==> src/rtl/mips_ctrl_pkg.sv <==
// Shared encodings for the multi-cycle MIPS control sequencer:
// states, opcode/funct values and datapath mux selector codes.
package mips_ctrl_pkg;

   typedef enum logic [3:0] {
      S_FETCH    = 4'd0,
      S_DECODE   = 4'd1,
      S_MEM_ADDR = 4'd2,
      S_MEM_RD   = 4'd3,
      S_MEM_WB   = 4'd4,
      S_MEM_WR   = 4'd5,
      S_R_EXEC   = 4'd6,
      S_R_WB     = 4'd7,
      S_I_EXEC   = 4'd8,
      S_I_WB     = 4'd9,
      S_BRANCH   = 4'd10,
      S_JUMP     = 4'd11,
      S_TRAP     = 4'd15
   } state_t;

   localparam logic [5:0] OP_RTYPE = 6'b000000;
   localparam logic [5:0] OP_ADDI  = 6'b001000;
   localparam logic [5:0] OP_LW    = 6'b100011;
   localparam logic [5:0] OP_SW    = 6'b101011;
   localparam logic [5:0] OP_BEQ   = 6'b000100;
   localparam logic [5:0] OP_J     = 6'b000010;

   localparam logic [5:0] FN_ADD = 6'b100000;
   localparam logic [5:0] FN_SUB = 6'b100010;
   localparam logic [5:0] FN_AND = 6'b100100;
   localparam logic [5:0] FN_OR  = 6'b100101;
   localparam logic [5:0] FN_SLT = 6'b101010;

   localparam logic [3:0] ALU_ADD = 4'b0010;
   localparam logic [3:0] ALU_SUB = 4'b0110;
   localparam logic [3:0] ALU_AND = 4'b0000;
   localparam logic [3:0] ALU_OR  = 4'b0001;
   localparam logic [3:0] ALU_SLT = 4'b0111;

   localparam logic [1:0] SRCB_REG     = 2'b00;
   localparam logic [1:0] SRCB_FOUR    = 2'b01;
   localparam logic [1:0] SRCB_IMM     = 2'b10;
   localparam logic [1:0] SRCB_IMM_SH2 = 2'b11;

   localparam logic [1:0] PCSRC_ALU    = 2'b00;
   localparam logic [1:0] PCSRC_ALUOUT = 2'b01;
   localparam logic [1:0] PCSRC_JUMP   = 2'b10;

   // States that own the memory bus and are covered by the wait watchdog.
   function automatic logic is_mem_state(state_t s);
      return (s == S_FETCH) || (s == S_MEM_RD) || (s == S_MEM_WR);
   endfunction

endpackage

==> src/rtl/mips_multicycle_ctrl_alu_dec.sv <==
// R-type FUNCT decoder: ALU operation plus a legality flag.
module mips_alu_dec
   import mips_ctrl_pkg::*;
(
   input  logic [5:0] funct_i,
   output logic [3:0] alu_op_o,
   output logic       valid_o
);

   always_comb begin
      alu_op_o = ALU_ADD;
      valid_o  = 1'b1;
      case (funct_i)
         FN_ADD:  alu_op_o = ALU_ADD;
         FN_SUB:  alu_op_o = ALU_SUB;
         FN_AND:  alu_op_o = ALU_AND;
         FN_OR:   alu_op_o = ALU_OR;
         FN_SLT:  alu_op_o = ALU_SLT;
         default: begin
            alu_op_o = ALU_ADD;
            valid_o  = 1'b0;
         end
      endcase
   end

endmodule

==> src/rtl/mips_multicycle_ctrl.sv <==
// Multi-cycle MIPS control sequencer with a memory-ready watchdog.
// Outputs are a Moore decode of the state register, gated by reset.
module mips_multicycle_ctrl
   import mips_ctrl_pkg::*;
#(
   parameter int unsigned WAIT_MAX = 15
)
(
   input  logic       clk_i,
   input  logic       rst_i,
   input  logic [5:0] opcode_i,
   input  logic [5:0] funct_i,
   input  logic       zero_i,
   input  logic       mem_ready_i,
   output logic       pc_write_o,
   output logic       ir_write_o,
   output logic       i_or_d_o,
   output logic       mem_read_o,
   output logic       mem_write_o,
   output logic       reg_dst_o,
   output logic       reg_write_o,
   output logic       mem2reg_o,
   output logic       alu_src_a_o,
   output logic [1:0] alu_src_b_o,
   output logic [3:0] alu_op_o,
   output logic [1:0] pc_src_o,
   output logic       instr_done_o,
   output logic [3:0] state_o,
   output logic       illegal_o,
   output logic       bus_err_o
);

   // The trap fires on the low cycle that would bring the count up to WAIT_MAX.
   localparam logic [7:0] WAIT_LAST = 8'(WAIT_MAX - 1);

   state_t     state_q, state_d;
   logic [7:0] wait_q, wait_d;
   logic       illegal_q, illegal_d;
   logic       bus_err_q, bus_err_d;
   logic [3:0] dec_alu_op;
   logic       dec_valid;

   mips_alu_dec u_alu_dec (
      .funct_i  (funct_i),
      .alu_op_o (dec_alu_op),
      .valid_o  (dec_valid)
   );

   always_comb begin
      state_d   = state_q;
      illegal_d = illegal_q;
      bus_err_d = bus_err_q;
      case (state_q)
         S_FETCH:    if (mem_ready_i) state_d = S_DECODE; else state_d = S_FETCH;
         S_DECODE: begin
            case (opcode_i)
               OP_LW, OP_SW: state_d = S_MEM_ADDR;
               OP_ADDI:      state_d = S_I_EXEC;
               OP_BEQ:       state_d = S_BRANCH;
               OP_J:         state_d = S_JUMP;
               OP_RTYPE: begin
                  if (dec_valid) begin
                     state_d = S_R_EXEC;
                  end else begin
                     state_d   = S_TRAP;
                     illegal_d = 1'b1;
                  end
               end
               default: begin
                  state_d   = S_TRAP;
                  illegal_d = 1'b1;
               end
            endcase
         end
         S_MEM_ADDR: if (opcode_i == OP_SW) state_d = S_MEM_WR; else state_d = S_MEM_RD;
         S_MEM_RD:   if (mem_ready_i) state_d = S_MEM_WB; else state_d = S_MEM_RD;
         S_MEM_WR:   if (mem_ready_i) state_d = S_FETCH; else state_d = S_MEM_WR;
         S_R_EXEC:   state_d = S_R_WB;
         S_I_EXEC:   state_d = S_I_WB;
         S_MEM_WB, S_R_WB, S_I_WB, S_BRANCH, S_JUMP: state_d = S_FETCH;
         S_TRAP:     state_d = S_TRAP;
         default:    state_d = S_TRAP;
      endcase

      // Memory states leave only on ready, so entry always sees a cleared count.
      if (is_mem_state(state_q)) begin
         if (mem_ready_i) begin
            wait_d = 8'd0;
         end else if (wait_q >= WAIT_LAST) begin
            wait_d    = wait_q + 8'd1;
            state_d   = S_TRAP;
            bus_err_d = 1'b1;
         end else begin
            wait_d = wait_q + 8'd1;
         end
      end else begin
         wait_d = 8'd0;
      end
   end

   always_ff @(posedge clk_i) begin
      if (rst_i) begin
         state_q   <= S_FETCH;
         wait_q    <= 8'd0;
         illegal_q <= 1'b0;
         bus_err_q <= 1'b0;
      end else begin
         state_q   <= state_d;
         wait_q    <= wait_d;
         illegal_q <= illegal_d;
         bus_err_q <= bus_err_d;
      end
   end

   always_comb begin
      pc_write_o   = 1'b0;
      ir_write_o   = 1'b0;
      i_or_d_o     = 1'b0;
      mem_read_o   = 1'b0;
      mem_write_o  = 1'b0;
      reg_dst_o    = 1'b0;
      reg_write_o  = 1'b0;
      mem2reg_o    = 1'b0;
      alu_src_a_o  = 1'b0;
      alu_src_b_o  = SRCB_REG;
      alu_op_o     = 4'b0000;
      pc_src_o     = PCSRC_ALU;
      instr_done_o = 1'b0;
      case (state_q)
         S_FETCH: begin
            mem_read_o  = 1'b1;
            alu_src_b_o = SRCB_FOUR;
            alu_op_o    = ALU_ADD;
            ir_write_o  = mem_ready_i;
            pc_write_o  = mem_ready_i;
         end
         S_DECODE: begin
            alu_src_b_o = SRCB_IMM_SH2;
            alu_op_o    = ALU_ADD;
         end
         S_MEM_ADDR, S_I_EXEC: begin
            alu_src_a_o = 1'b1;
            alu_src_b_o = SRCB_IMM;
            alu_op_o    = ALU_ADD;
         end
         S_MEM_RD: begin
            i_or_d_o   = 1'b1;
            mem_read_o = 1'b1;
         end
         S_MEM_WB: begin
            reg_write_o  = 1'b1;
            instr_done_o = 1'b1;
         end
         S_MEM_WR: begin
            i_or_d_o     = 1'b1;
            mem_write_o  = 1'b1;
            instr_done_o = mem_ready_i;
         end
         S_R_EXEC: begin
            alu_src_a_o = 1'b1;
            alu_op_o    = dec_alu_op;
         end
         S_R_WB: begin
            reg_write_o  = 1'b1;
            reg_dst_o    = 1'b1;
            mem2reg_o    = 1'b1;
            instr_done_o = 1'b1;
         end
         S_I_WB: begin
            reg_write_o  = 1'b1;
            mem2reg_o    = 1'b1;
            instr_done_o = 1'b1;
         end
         S_BRANCH: begin
            alu_src_a_o  = 1'b1;
            alu_op_o     = ALU_SUB;
            pc_src_o     = PCSRC_ALUOUT;
            pc_write_o   = zero_i;
            instr_done_o = 1'b1;
         end
         S_JUMP: begin
            pc_src_o     = PCSRC_JUMP;
            pc_write_o   = 1'b1;
            instr_done_o = 1'b1;
         end
         default: begin
            pc_write_o = 1'b0;
         end
      endcase

      // Reset aborts the instruction in flight, including a same-cycle ready.
      if (rst_i) begin
         pc_write_o   = 1'b0;
         ir_write_o   = 1'b0;
         mem_read_o   = 1'b0;
         mem_write_o  = 1'b0;
         reg_write_o  = 1'b0;
         instr_done_o = 1'b0;
      end else begin
         instr_done_o = instr_done_o;
      end
   end

   assign state_o   = state_q;
   assign illegal_o = illegal_q;
   assign bus_err_o = bus_err_q;

endmodule
==> config.mk <==
export PLATFORM = ihp-sg13g2
export DESIGN_NAME = mips_multicycle_ctrl
export DESIGN_NICKNAME = d
export VERILOG_FILES = /design/src/rtl/mips_ctrl_pkg.sv /design/src/rtl/mips_multicycle_ctrl_alu_dec.sv /design/src/rtl/mips_multicycle_ctrl.sv
export SDC_FILE = /design/constraint.sdc
export NUM_CORES = 1
export LEC_CHECK = 0
export ABC_AREA = 1
export BUFFER_PORTS_ARGS = -buffer_cell sg13g2_buf_2
export CELL_PAD_IN_SITES_DETAIL_PLACEMENT = 1
export CELL_PAD_IN_SITES_GLOBAL_PLACEMENT = 2
export CORE_UTILIZATION = 29
export DETAILED_ROUTE_END_ITERATION = 8
export PLACE_DENSITY_LB_ADDON = 0.1
export SLEW_MARGIN = 20
export SYNTH_ARGS = -nofsm -noshare
export SYNTH_HDL_FRONTEND = slang
export SYNTH_SLANG_ARGS = --single-unit
==> constraint.sdc <==
create_clock -name clk_i -period 1.07 [get_ports clk_i]
set_clock_uncertainty 0.05 [all_clocks]
set_input_delay 0.107 -clock clk_i [delete_from_list [all_inputs] [get_ports clk_i]]
set_output_delay 0.107 -clock clk_i [all_outputs]
set_load 0.03 [all_outputs]
==> results.md, run 1 <==
- Final Non-Filler Cells: 273
- Worst-margin pin slew: 151 ps
- Antenna violations before repair: 0
- Clk buf depth: 2
- Die height: 117 µm
- Cells after synthesis: 168
- Largest net degree at the start of global routing: 9
- Failing checks: negative setup slack
- Gr ovfl total: 0
- Inst Count DP: 229
- Max-fanout violation count: 0
- Mapped Area: 0.00197 mm²
- Gr usage total: 5.10%
- Post-route antenna net violation count: 0
- Worst Hold Class: in2reg
- Seq/Total Area, Yosys: 34.9%
- First-pass DRT Iterations: 4
- IR Drop Worst-Case VDD: 4.69 mV
- Cell variety after synth: 26
- Fmax: 840 MHz
- PortBufs: 38
- Fill cell count: 506
- Vias per cell: 4.96
- Synth warn: 1
- Final period util: 111%
- Sequential cell area: 697 µm²
- Worst Path Arrival: 1200 ps
- DR vias: 1353
- Clock Latency Late Sink: 180 ps
- Ports: 40
- Fin worst setup slack: -121 ps
- Synth top area share: 34.9%
- CTS tree: done
- CP required: 1080 ps
- Worst setup SP type: flop
- Remaining DRCs: 0
- Die area: 0.0138 mm²
- Global-route wire length before repair: 8180 µm
- P_leak: 0.191 µW
- Setup Viol. Count Final: 25
- Row count: 21
- Initial DRC Count: 83
- Routed len/inst: 20.9 µm
- Yosys reg bits: 14
- Hold_buf cts: 0
- Status: finished with violations
- Starting Density: 30.2%
- Pwr dens: 919 mW/mm²
- Post-DP HPWL: 4190 µm
- Overall Power: 3030 µW
- Synth area leaders: dfrbpq_1 (35%), nor2_1 (11%), nand2_1 (11%)
- Final Hold Fails: 0
- Reg clk slew, reported paths: 50 ps
- Clock sink count: 14
- Gpl congestion: 0.439
- Max-cap violations: 0
- Slew headroom: 94.0%
- Mean Syn Cell Area: 11.7 µm²
- Tap cells: 0
- Area used by multi-input combinational logic: 0.00129 mm²
- Number of global-route vias before repair: 1351
- Core ar.: 0.00652 mm²
- Post-synth top area cell: dfrbpq_1
- Share of cells above drive strength 1: 46.2%
- Final Slew Violations: 0
- P&R area growth vs syn: 67.7%
- Root Driver: buf_4
- CTS buffer count: 3
- H-tree depth: 1
- Placement Setup Slack: 22.4 ps
- Net count, final: 290
- RSZ-0062 raised after global routing: true
- Critical Path Fanout Max: 8
- Reg2reg setup slack: -120 ps
- Die width: 117 µm
- Diodes inserted: 0
- CP Class: reg2reg
- Fin crit period: 1190 ps
- Final WL: 5700 µm
- Crit end category: flop
cell type report:
type | instances | area share (%)
Tie cell | 15 | 3.30
Inverter | 22 | 4.57
Multi-Input combinational cell | 128 | 39.2
Clock buffer | 4 | 1.54
Sequential cell | 14 | 21.1
Timing Repair Buffer | 90 | 30.3
critical path, stage by stage, from the launching register on:
cell      delay, ps
dfrbpq_2        220
buf_1            90
xnor2_1         130
buf_1           120
nand3_1         120
nand2_2          70
nand2_2          60
buf_8            90
buf_1            70
nor2_1           50
per-layer routing:
| layer | share of wire (%) | track usage [%] | wire length, µm |
|---|---|---|---|
| Metal2 | 64 | 15.0 | 3680 |
| Metal3 | 35 | 6.58 | 2020 |
| Metal5 | 0 | 0 | 0 |
| Metal4 | 0.070 | 0 | 4 |
flip-flops by register name, indices dropped and copies added, names as in the netlist:
name       cells
state_o        4
illegal_o      1
wait_q         8
bus_err_o      1
metrics by stage:
stage / area, µm² / hold WS, ps / TNS, ps / utilization, %
final: 3300 / 52.2 / -1690 / 50.6
after global routing: 3300 / 54.5 / -3640 / 50.6
after CTS: 2890 / 50.6 / -490 / 44.4
after detailed placement: 2500 / 235 / 0 / 38.3
after global placement: 2500 / 232 / 0 / 38.3
after floorplan: 2080 / 195 / 0 / -
cell families after synthesis:
| kind of cell | count (synthesis) | share of synthesized area, % |
|---|---|---|
| flip-flops | 14 | 34.9 |
| AO/OA/AOI/OAI | 14 | 6.55 |
| other | 2 | 0.738 |
| buffers and inverters | 24 | 7.75 |
| XOR/XNOR | 2 | 1.48 |
| AND/OR/NAND/NOR | 112 | 48.6 |
synth_stat cells:
cell type   n
nand3b_1    1
nor2_2      4
inv_2       4
nand2b_1    4
nor4_1      1
and3_1      1
nor2b_1     5
tiehi       1
and2_1      2
a22oi_1     1
tielo       1
buf_1       2
nand4_1     1
nand2_2     8
a21oi_1    10
o21ai_1     3
dfrbpq_1   14
nand2_1    29
nor3_1     10
nor2_1     30
nor3_2      1
inv_1      16
inv_4       2
xnor2_1     2
nor2b_2     2
nand3_1    13
worst paths after layout:
path,to,depth (start not counted),start
setup / recovery,wait_q[0]$_SDFF_PP0_,9,state_o[1]$_SDFF_PP0_
hold reg to reg,wait_q[0]$_SDFF_PP0_,1,wait_q[0]$_SDFF_PP0_
setup reg to reg,wait_q[0]$_SDFF_PP0_,9,state_o[1]$_SDFF_PP0_
hold / removal,bus_err_o$_SDFFE_PP0P_,2,rst_i
power breakdown:
group | internal, µW | switching (µW)
sequential | 842 | 60.1
clock | 114 | 107
combinational | 882 | 1020
total | 1840 | 1190
layout by cell type, fill, tap and decap left out, types with 6 or more instances in the layout:
cell type  Yosys  routed
nor2_1        30      20
nor2_2         4      14
inv_1         16      13
nor3_2         1       9
nand2_1       29      15
buf_8          0      17
tiehi          1      14
buf_2          0      38
buf_1          2      36
nand2_2        8      22
dfrbpq_2       0       6
dfrbpq_1      14       8
nand3_1       13      13
what timing repair did:
| action | 4_1_cts | 5_1_grt |
|---|---|---|
| cloned | 0 | 0 |
| resized for setup | 44 | 42 |
| pin swaps | 17 | 28 |
| endpoints found under the setup margin | 13 | 28 |
| setup buffers | 21 | 22 |
Power figures use the tool's default switching activity.
==> run 2, diff against run 1 <==
--- a/config.mk
+++ b/config.mk
@@ -7,10 +7,10 @@
 export LEC_CHECK = 0
 export ABC_AREA = 1
 export BUFFER_PORTS_ARGS = -buffer_cell sg13g2_buf_2
-export CELL_PAD_IN_SITES_DETAIL_PLACEMENT = 1
-export CELL_PAD_IN_SITES_GLOBAL_PLACEMENT = 2
-export CORE_UTILIZATION = 29
+export CAP_MARGIN = 20
+export CORE_AREA = 18 18 81 84
 export DETAILED_ROUTE_END_ITERATION = 8
+export DIE_AREA = 0 0 99 102
 export PLACE_DENSITY_LB_ADDON = 0.1
 export SLEW_MARGIN = 20
 export SYNTH_ARGS = -nofsm -noshare
==> results.md, run 2 (synthesis results as in run 1) <==
- Status: finished with violations
- Failing checks: negative setup slack
- Gr ovfl total: 0
- Tap cells: 0
- Clock sink count: 14
- Crit end category: output port
- HP Start: rst_i
- PortBufs: 38
- DR vias: 1358
- Fin worst setup slack: -144 ps
- Max reg flops: 8
- Max-fanout violation count: 0
- Post-DP HPWL: 3680 µm
- Metal4 WL: 152 µm
- Largest net degree at the start of global routing: 9
- Critical Path Fanout Max: 3
- Reg2reg start: state_o[2]$_SDFF_PP0_
- Antenna violations before repair: 0
- Diodes inserted: 0
- Max-cap violations: 0
- Slew headroom: 93.9%
- Remaining DRCs: 0
- CP Launch Point: state_o[2]$_SDFF_PP0_
- Pwr dens: 885 mW/mm²
- Final Hold Fails: 0
- Reg clk slew, reported paths: 80 ps
- Root Driver: buf_2
- Global Route Metal3 Usage: 7.47%
- Initial DRC Count: 110
- P&R area growth vs syn: 50.3%
- Vias per cell: 5.41
- Routed len/inst: 19.8 µm
- CTS buffer count: 3
- Post-route antenna net violation count: 0
- CP Class: reg2out
- Core ar.: 0.00401 mm²
- Global-route wire length before repair: 6960 µm
- Hold Path Stages: 2
- IR Drop Worst-Case VDD: 8.56 mV
- First-pass DRT Iterations: 4
- Final Slew Violations: 0
- WL Metal2: 3000 µm
- Sequential cell area: 693 µm²
- Hold_buf cts: 0
- Commonest non-fill, non-tap cell in the layout: buf_2
- Row count: 17
- Clk buf depth: 2
- Starting Density: 49.0%
- Setup Viol. Count Final: 25
- Metal2 Resource Use GR: 17.6%
- Die height: 102 µm
- GR Layer Usage Metal4: 0%
- Gr usage total: 6.01%
- Fmax: 824 MHz
- RSZ-0062 raised after global routing: true
- Reg2reg path depth: 11
- GRT busiest layer: Metal2
- Share of cells above drive strength 1: 44.2%
- Die width: 99 µm
- Number of global-route vias before repair: 1221
- Gpl congestion: 0.436
- Clock Latency Late Sink: 170 ps
- Net count, final: 268
- Metal3 WL: 1810 µm
- CP required: 910 ps
- Fill cell count: 201
- CTS tree: done
- Ports: 40
- Worst Hold Class: in2reg
- Area used by multi-input combinational logic: 0.00126 mm²
- Final WL: 4960 µm
- Largest register by flop count: wait_q
- Final TNS setup: -1170 ps
- Most frequent cells in the layout: buf_2 (43), nor2_1 (21), nand2_1 (20), buf_1 (20), nand2_2 (17)
- P_leak: 0.0863 µW
- Final period util: 113%
- H-tree depth: 1
- Die area: 0.0101 mm²
- Worst setup SP type: flop
- Overall Power: 2610 µW
- Worst Path Arrival: 1060 ps
- Fin crit period: 1210 ps
- Hold slack: 50.1 ps
- Worst-margin pin slew: 153 ps
==> run 2: cell types whose count changed in the layout (fill, tap and decap cells not counted), sizes merged <==
cell	before	now
buf	94	72
==> run 2: final timing paths <==
check	slack, ps	end
setup / recovery	-140	pc_write_o
hold / removal	50	state_o[2]$_SDFF_PP0_
setup reg to reg	-50	state_o[0]$_SDFF_PP0_
hold reg to reg	260	illegal_o$_SDFFE_PP0P_
==> run 2: report_power, final <==
group,switching [µW],internal [µW]
clock network,103,66.9
registers,61.2,835
logic,915,634
==> run 2: critical path, stage by stage, from the launching register on <==
cell,delay (ps)
dfrbpq_2,220
inv_4,30
buf_1,80
nand2_1,70
buf_2,110
nor2_2,100
a21oi_2,90
a21oi_2,80
buf_8,100
==> run 2: timing repair <==
action / in CTS / in global routing
pin swaps: 6 / 19
gates resized for setup: 20 / 38
setup buffers: 12 / 15
setup endpoints to repair: 11 / 28
cloned: 0 / 0
hold endpoints to repair: 0 / 0
==> run 2: through the flow <==
step           worst slack [ps]  instance area (µm²)  util, %  cells
6_report                   -144                 2960     73.7    251
2_1_floorplan              17.7                 2080        -    181
3_5_place_dp               9.38                 2470     61.5    225
5_1_grt                    -222                 2960     73.7    251
4_1_cts                   -76.3                 2670     66.5    238
3_3_place_gp               56.5                 2470     61.5    225
==> run 2: final cells by class <==
type                    count  share of cell area (%)
multi-input cells         128                    42.8
repair buffers             68                    23.8
flip-flops and latches     14                    23.4
inverters                  22                    5.10
tie cells                  15                    3.68
clock buffers               4                    1.17
==> run 2: layer usage <==
layer   share of wire (%)  up-vias
Metal1                  -      689
Metal2                 60      629
Metal3                 37       40
Metal4                3.1        0
Metal5                  0        -
==> run 3, diff against run 2 <==
--- a/config.mk
+++ b/config.mk
@@ -8,10 +8,10 @@
 export ABC_AREA = 1
 export BUFFER_PORTS_ARGS = -buffer_cell sg13g2_buf_2
 export CAP_MARGIN = 20
-export CORE_AREA = 18 18 81 84
+export CORE_UTILIZATION = 35
 export DETAILED_ROUTE_END_ITERATION = 8
-export DIE_AREA = 0 0 99 102
-export PLACE_DENSITY_LB_ADDON = 0.1
+export MAX_ROUTING_LAYER = Metal4
+export PLACE_DENSITY = 0.62
 export SLEW_MARGIN = 20
 export SYNTH_ARGS = -nofsm -noshare
 export SYNTH_HDL_FRONTEND = slang
==> results.md, run 3 (synthesis results as in run 1) <==
- Critical-path top delay cell: dfrbpq_2
- Failing checks: negative setup slack
- Row count: 19
- Tap cells: 0
- Clk buf depth: 2
- Final TNS setup: -677 ps
- P&R area growth vs syn: 54.7%
- Gr usage total: 7.48%
- Overall Power: 2820 µW
- Initial DRC Count: 110
- IR Drop Worst-Case VDD: 5.26 mV
- Final Hold Fails: 0
- Number of global-route vias before repair: 1274
- Worst-margin pin slew: 180 ps
- Final period util: 109%
- Global-route wire length before repair: 7530 µm
- Vias per cell: 5.12
- Root Driver: buf_4
- Starting Density: 36.8%
- Worst Hold Class: in2reg
- Post-DP HPWL: 3520 µm
- Largest net degree at the start of global routing: 9
- Worst Path Arrival: 1000 ps
- Remaining DRCs: 0
- Ports: 40
- Slew headroom: 92.8%
- Core ar.: 0.00534 mm²
- Worst setup SP type: flop
- Clock sink count: 14
- Status: finished with violations
- Die area: 0.0121 mm²
- Share of cells above drive strength 1: 42.3%
- Net count, final: 270
- CTS buffer count: 3
- Critical Path Fanout Max: 4
- Placement Setup Slack: 15.9 ps
- Gpl congestion: 0.612
- PortBufs: 38
- Max-fanout violation count: 0
- Die height: 110 µm
- Gr ovfl total: 0
- Most frequent CP cell: buf_8
- First-pass DRT Iterations: 4
- Die width: 110 µm
- Placed inst area: 0.00246 mm²
- Max reg flops: 8
- Commonest non-fill, non-tap cell in the layout: buf_2
- Final Non-Filler Cells: 253
- Setup Viol. Count Final: 17
- Inst Count DP: 224
- Final Slew Violations: 0
- H-tree depth: 1
- Reg clk slew, reported paths: 50 ps
- Fill cell count: 309
- Clock Latency Late Sink: 170 ps
- CTS tree: done
- Design area: 0.00304 mm²
- Routed len/inst: 19.0 µm
- RSZ-0062 raised after global routing: true
- Fmax: 861 MHz
- CP Class: reg2out
- Critical path cell sequence: buf_8 -> buf_1 -> nand2_2 -> buf_8 -> nor2_2 -> a21oi_2 -> a21oi_2 -> buf_8
- Post-route antenna net violation count: 0
- Fin worst setup slack: -91.1 ps
- P_leak: 0.166 µW
- CP required: 910 ps
- Diodes inserted: 0
- Final WL: 4810 µm
- Crit end category: output port
- Most frequent cells in the layout: buf_2 (36), nor2_1 (24), buf_1 (21)
- Largest register by flop count: wait_q
- Max-cap violations: 0
- CP max stage delay: 230 ps
- Fin crit period: 1160 ps
- DR vias: 1296
- Pwr dens: 927 mW/mm²
- Antenna violations before repair: 0
run 3: power by group:
part,internal (µW),total [µW],switching (µW)
sequential,842,904,62.7
combinational,763,1700,935
clock,114,219,105
run 3: cell type report:
type	instances	area [µm²]	share of cell area, %
tie	15	109	3.58
timing repair buffer	70	802	26.4
sequential	14	693	22.8
inverter	22	154	5.07
multi-input combinational	128	1230	40.5
clock buffer	4	50.8	1.67
run 3: stage by stage:
step | hold slack [ps] | util, %
floorplan | 195 | -
detailed placement | 228 | 46.0
global placement | 229 | 46.0
CTS | 46.1 | 52.5
global route | 52.5 | 56.9
finish | 44.7 | 56.9
run 3: routing by layer:
layer / routed length, µm / GRT usage, % / share of wire, % / vias to the layer above
Metal1: - / - / - / 699
Metal3: 1850 / 7.51 / 38 / 35
Metal5: 0 / - / 0 / -
Metal4: 187 / 0 / 3.9 / 0
Metal2: 2780 / 14.9 / 58 / 562
run 3: repair_timing:
item | in CTS | in global routing
hold buffers | 0 | 0
setup endpoints to repair | 9 | 27
pin swaps | 11 | 11
setup buffers | 17 | 10
resized for setup | 35 | 26
run 3: critical path: cells and delay by family (launching register included):
kind                   cells  cell delay [ps]
AO/OA/AOI/OAI              2              120
AND/OR/NAND/NOR            2              130
flip-flops                 1              230
buffers and inverters      4              350
run 3: final timing paths:
path	slack, ps	startpoint	endpoint	depth (start not counted)
max	-90	state_o[1]$_SDFF_PP0_	pc_write_o	8
min	40	rst_i	illegal_o$_SDFFE_PP0P_	2
max reg2reg	-60	state_o[1]$_SDFF_PP0_	state_o[0]$_SDFF_PP0_	9
min reg2reg	240	wait_q[0]$_SDFF_PP0_	wait_q[0]$_SDFF_PP0_	1
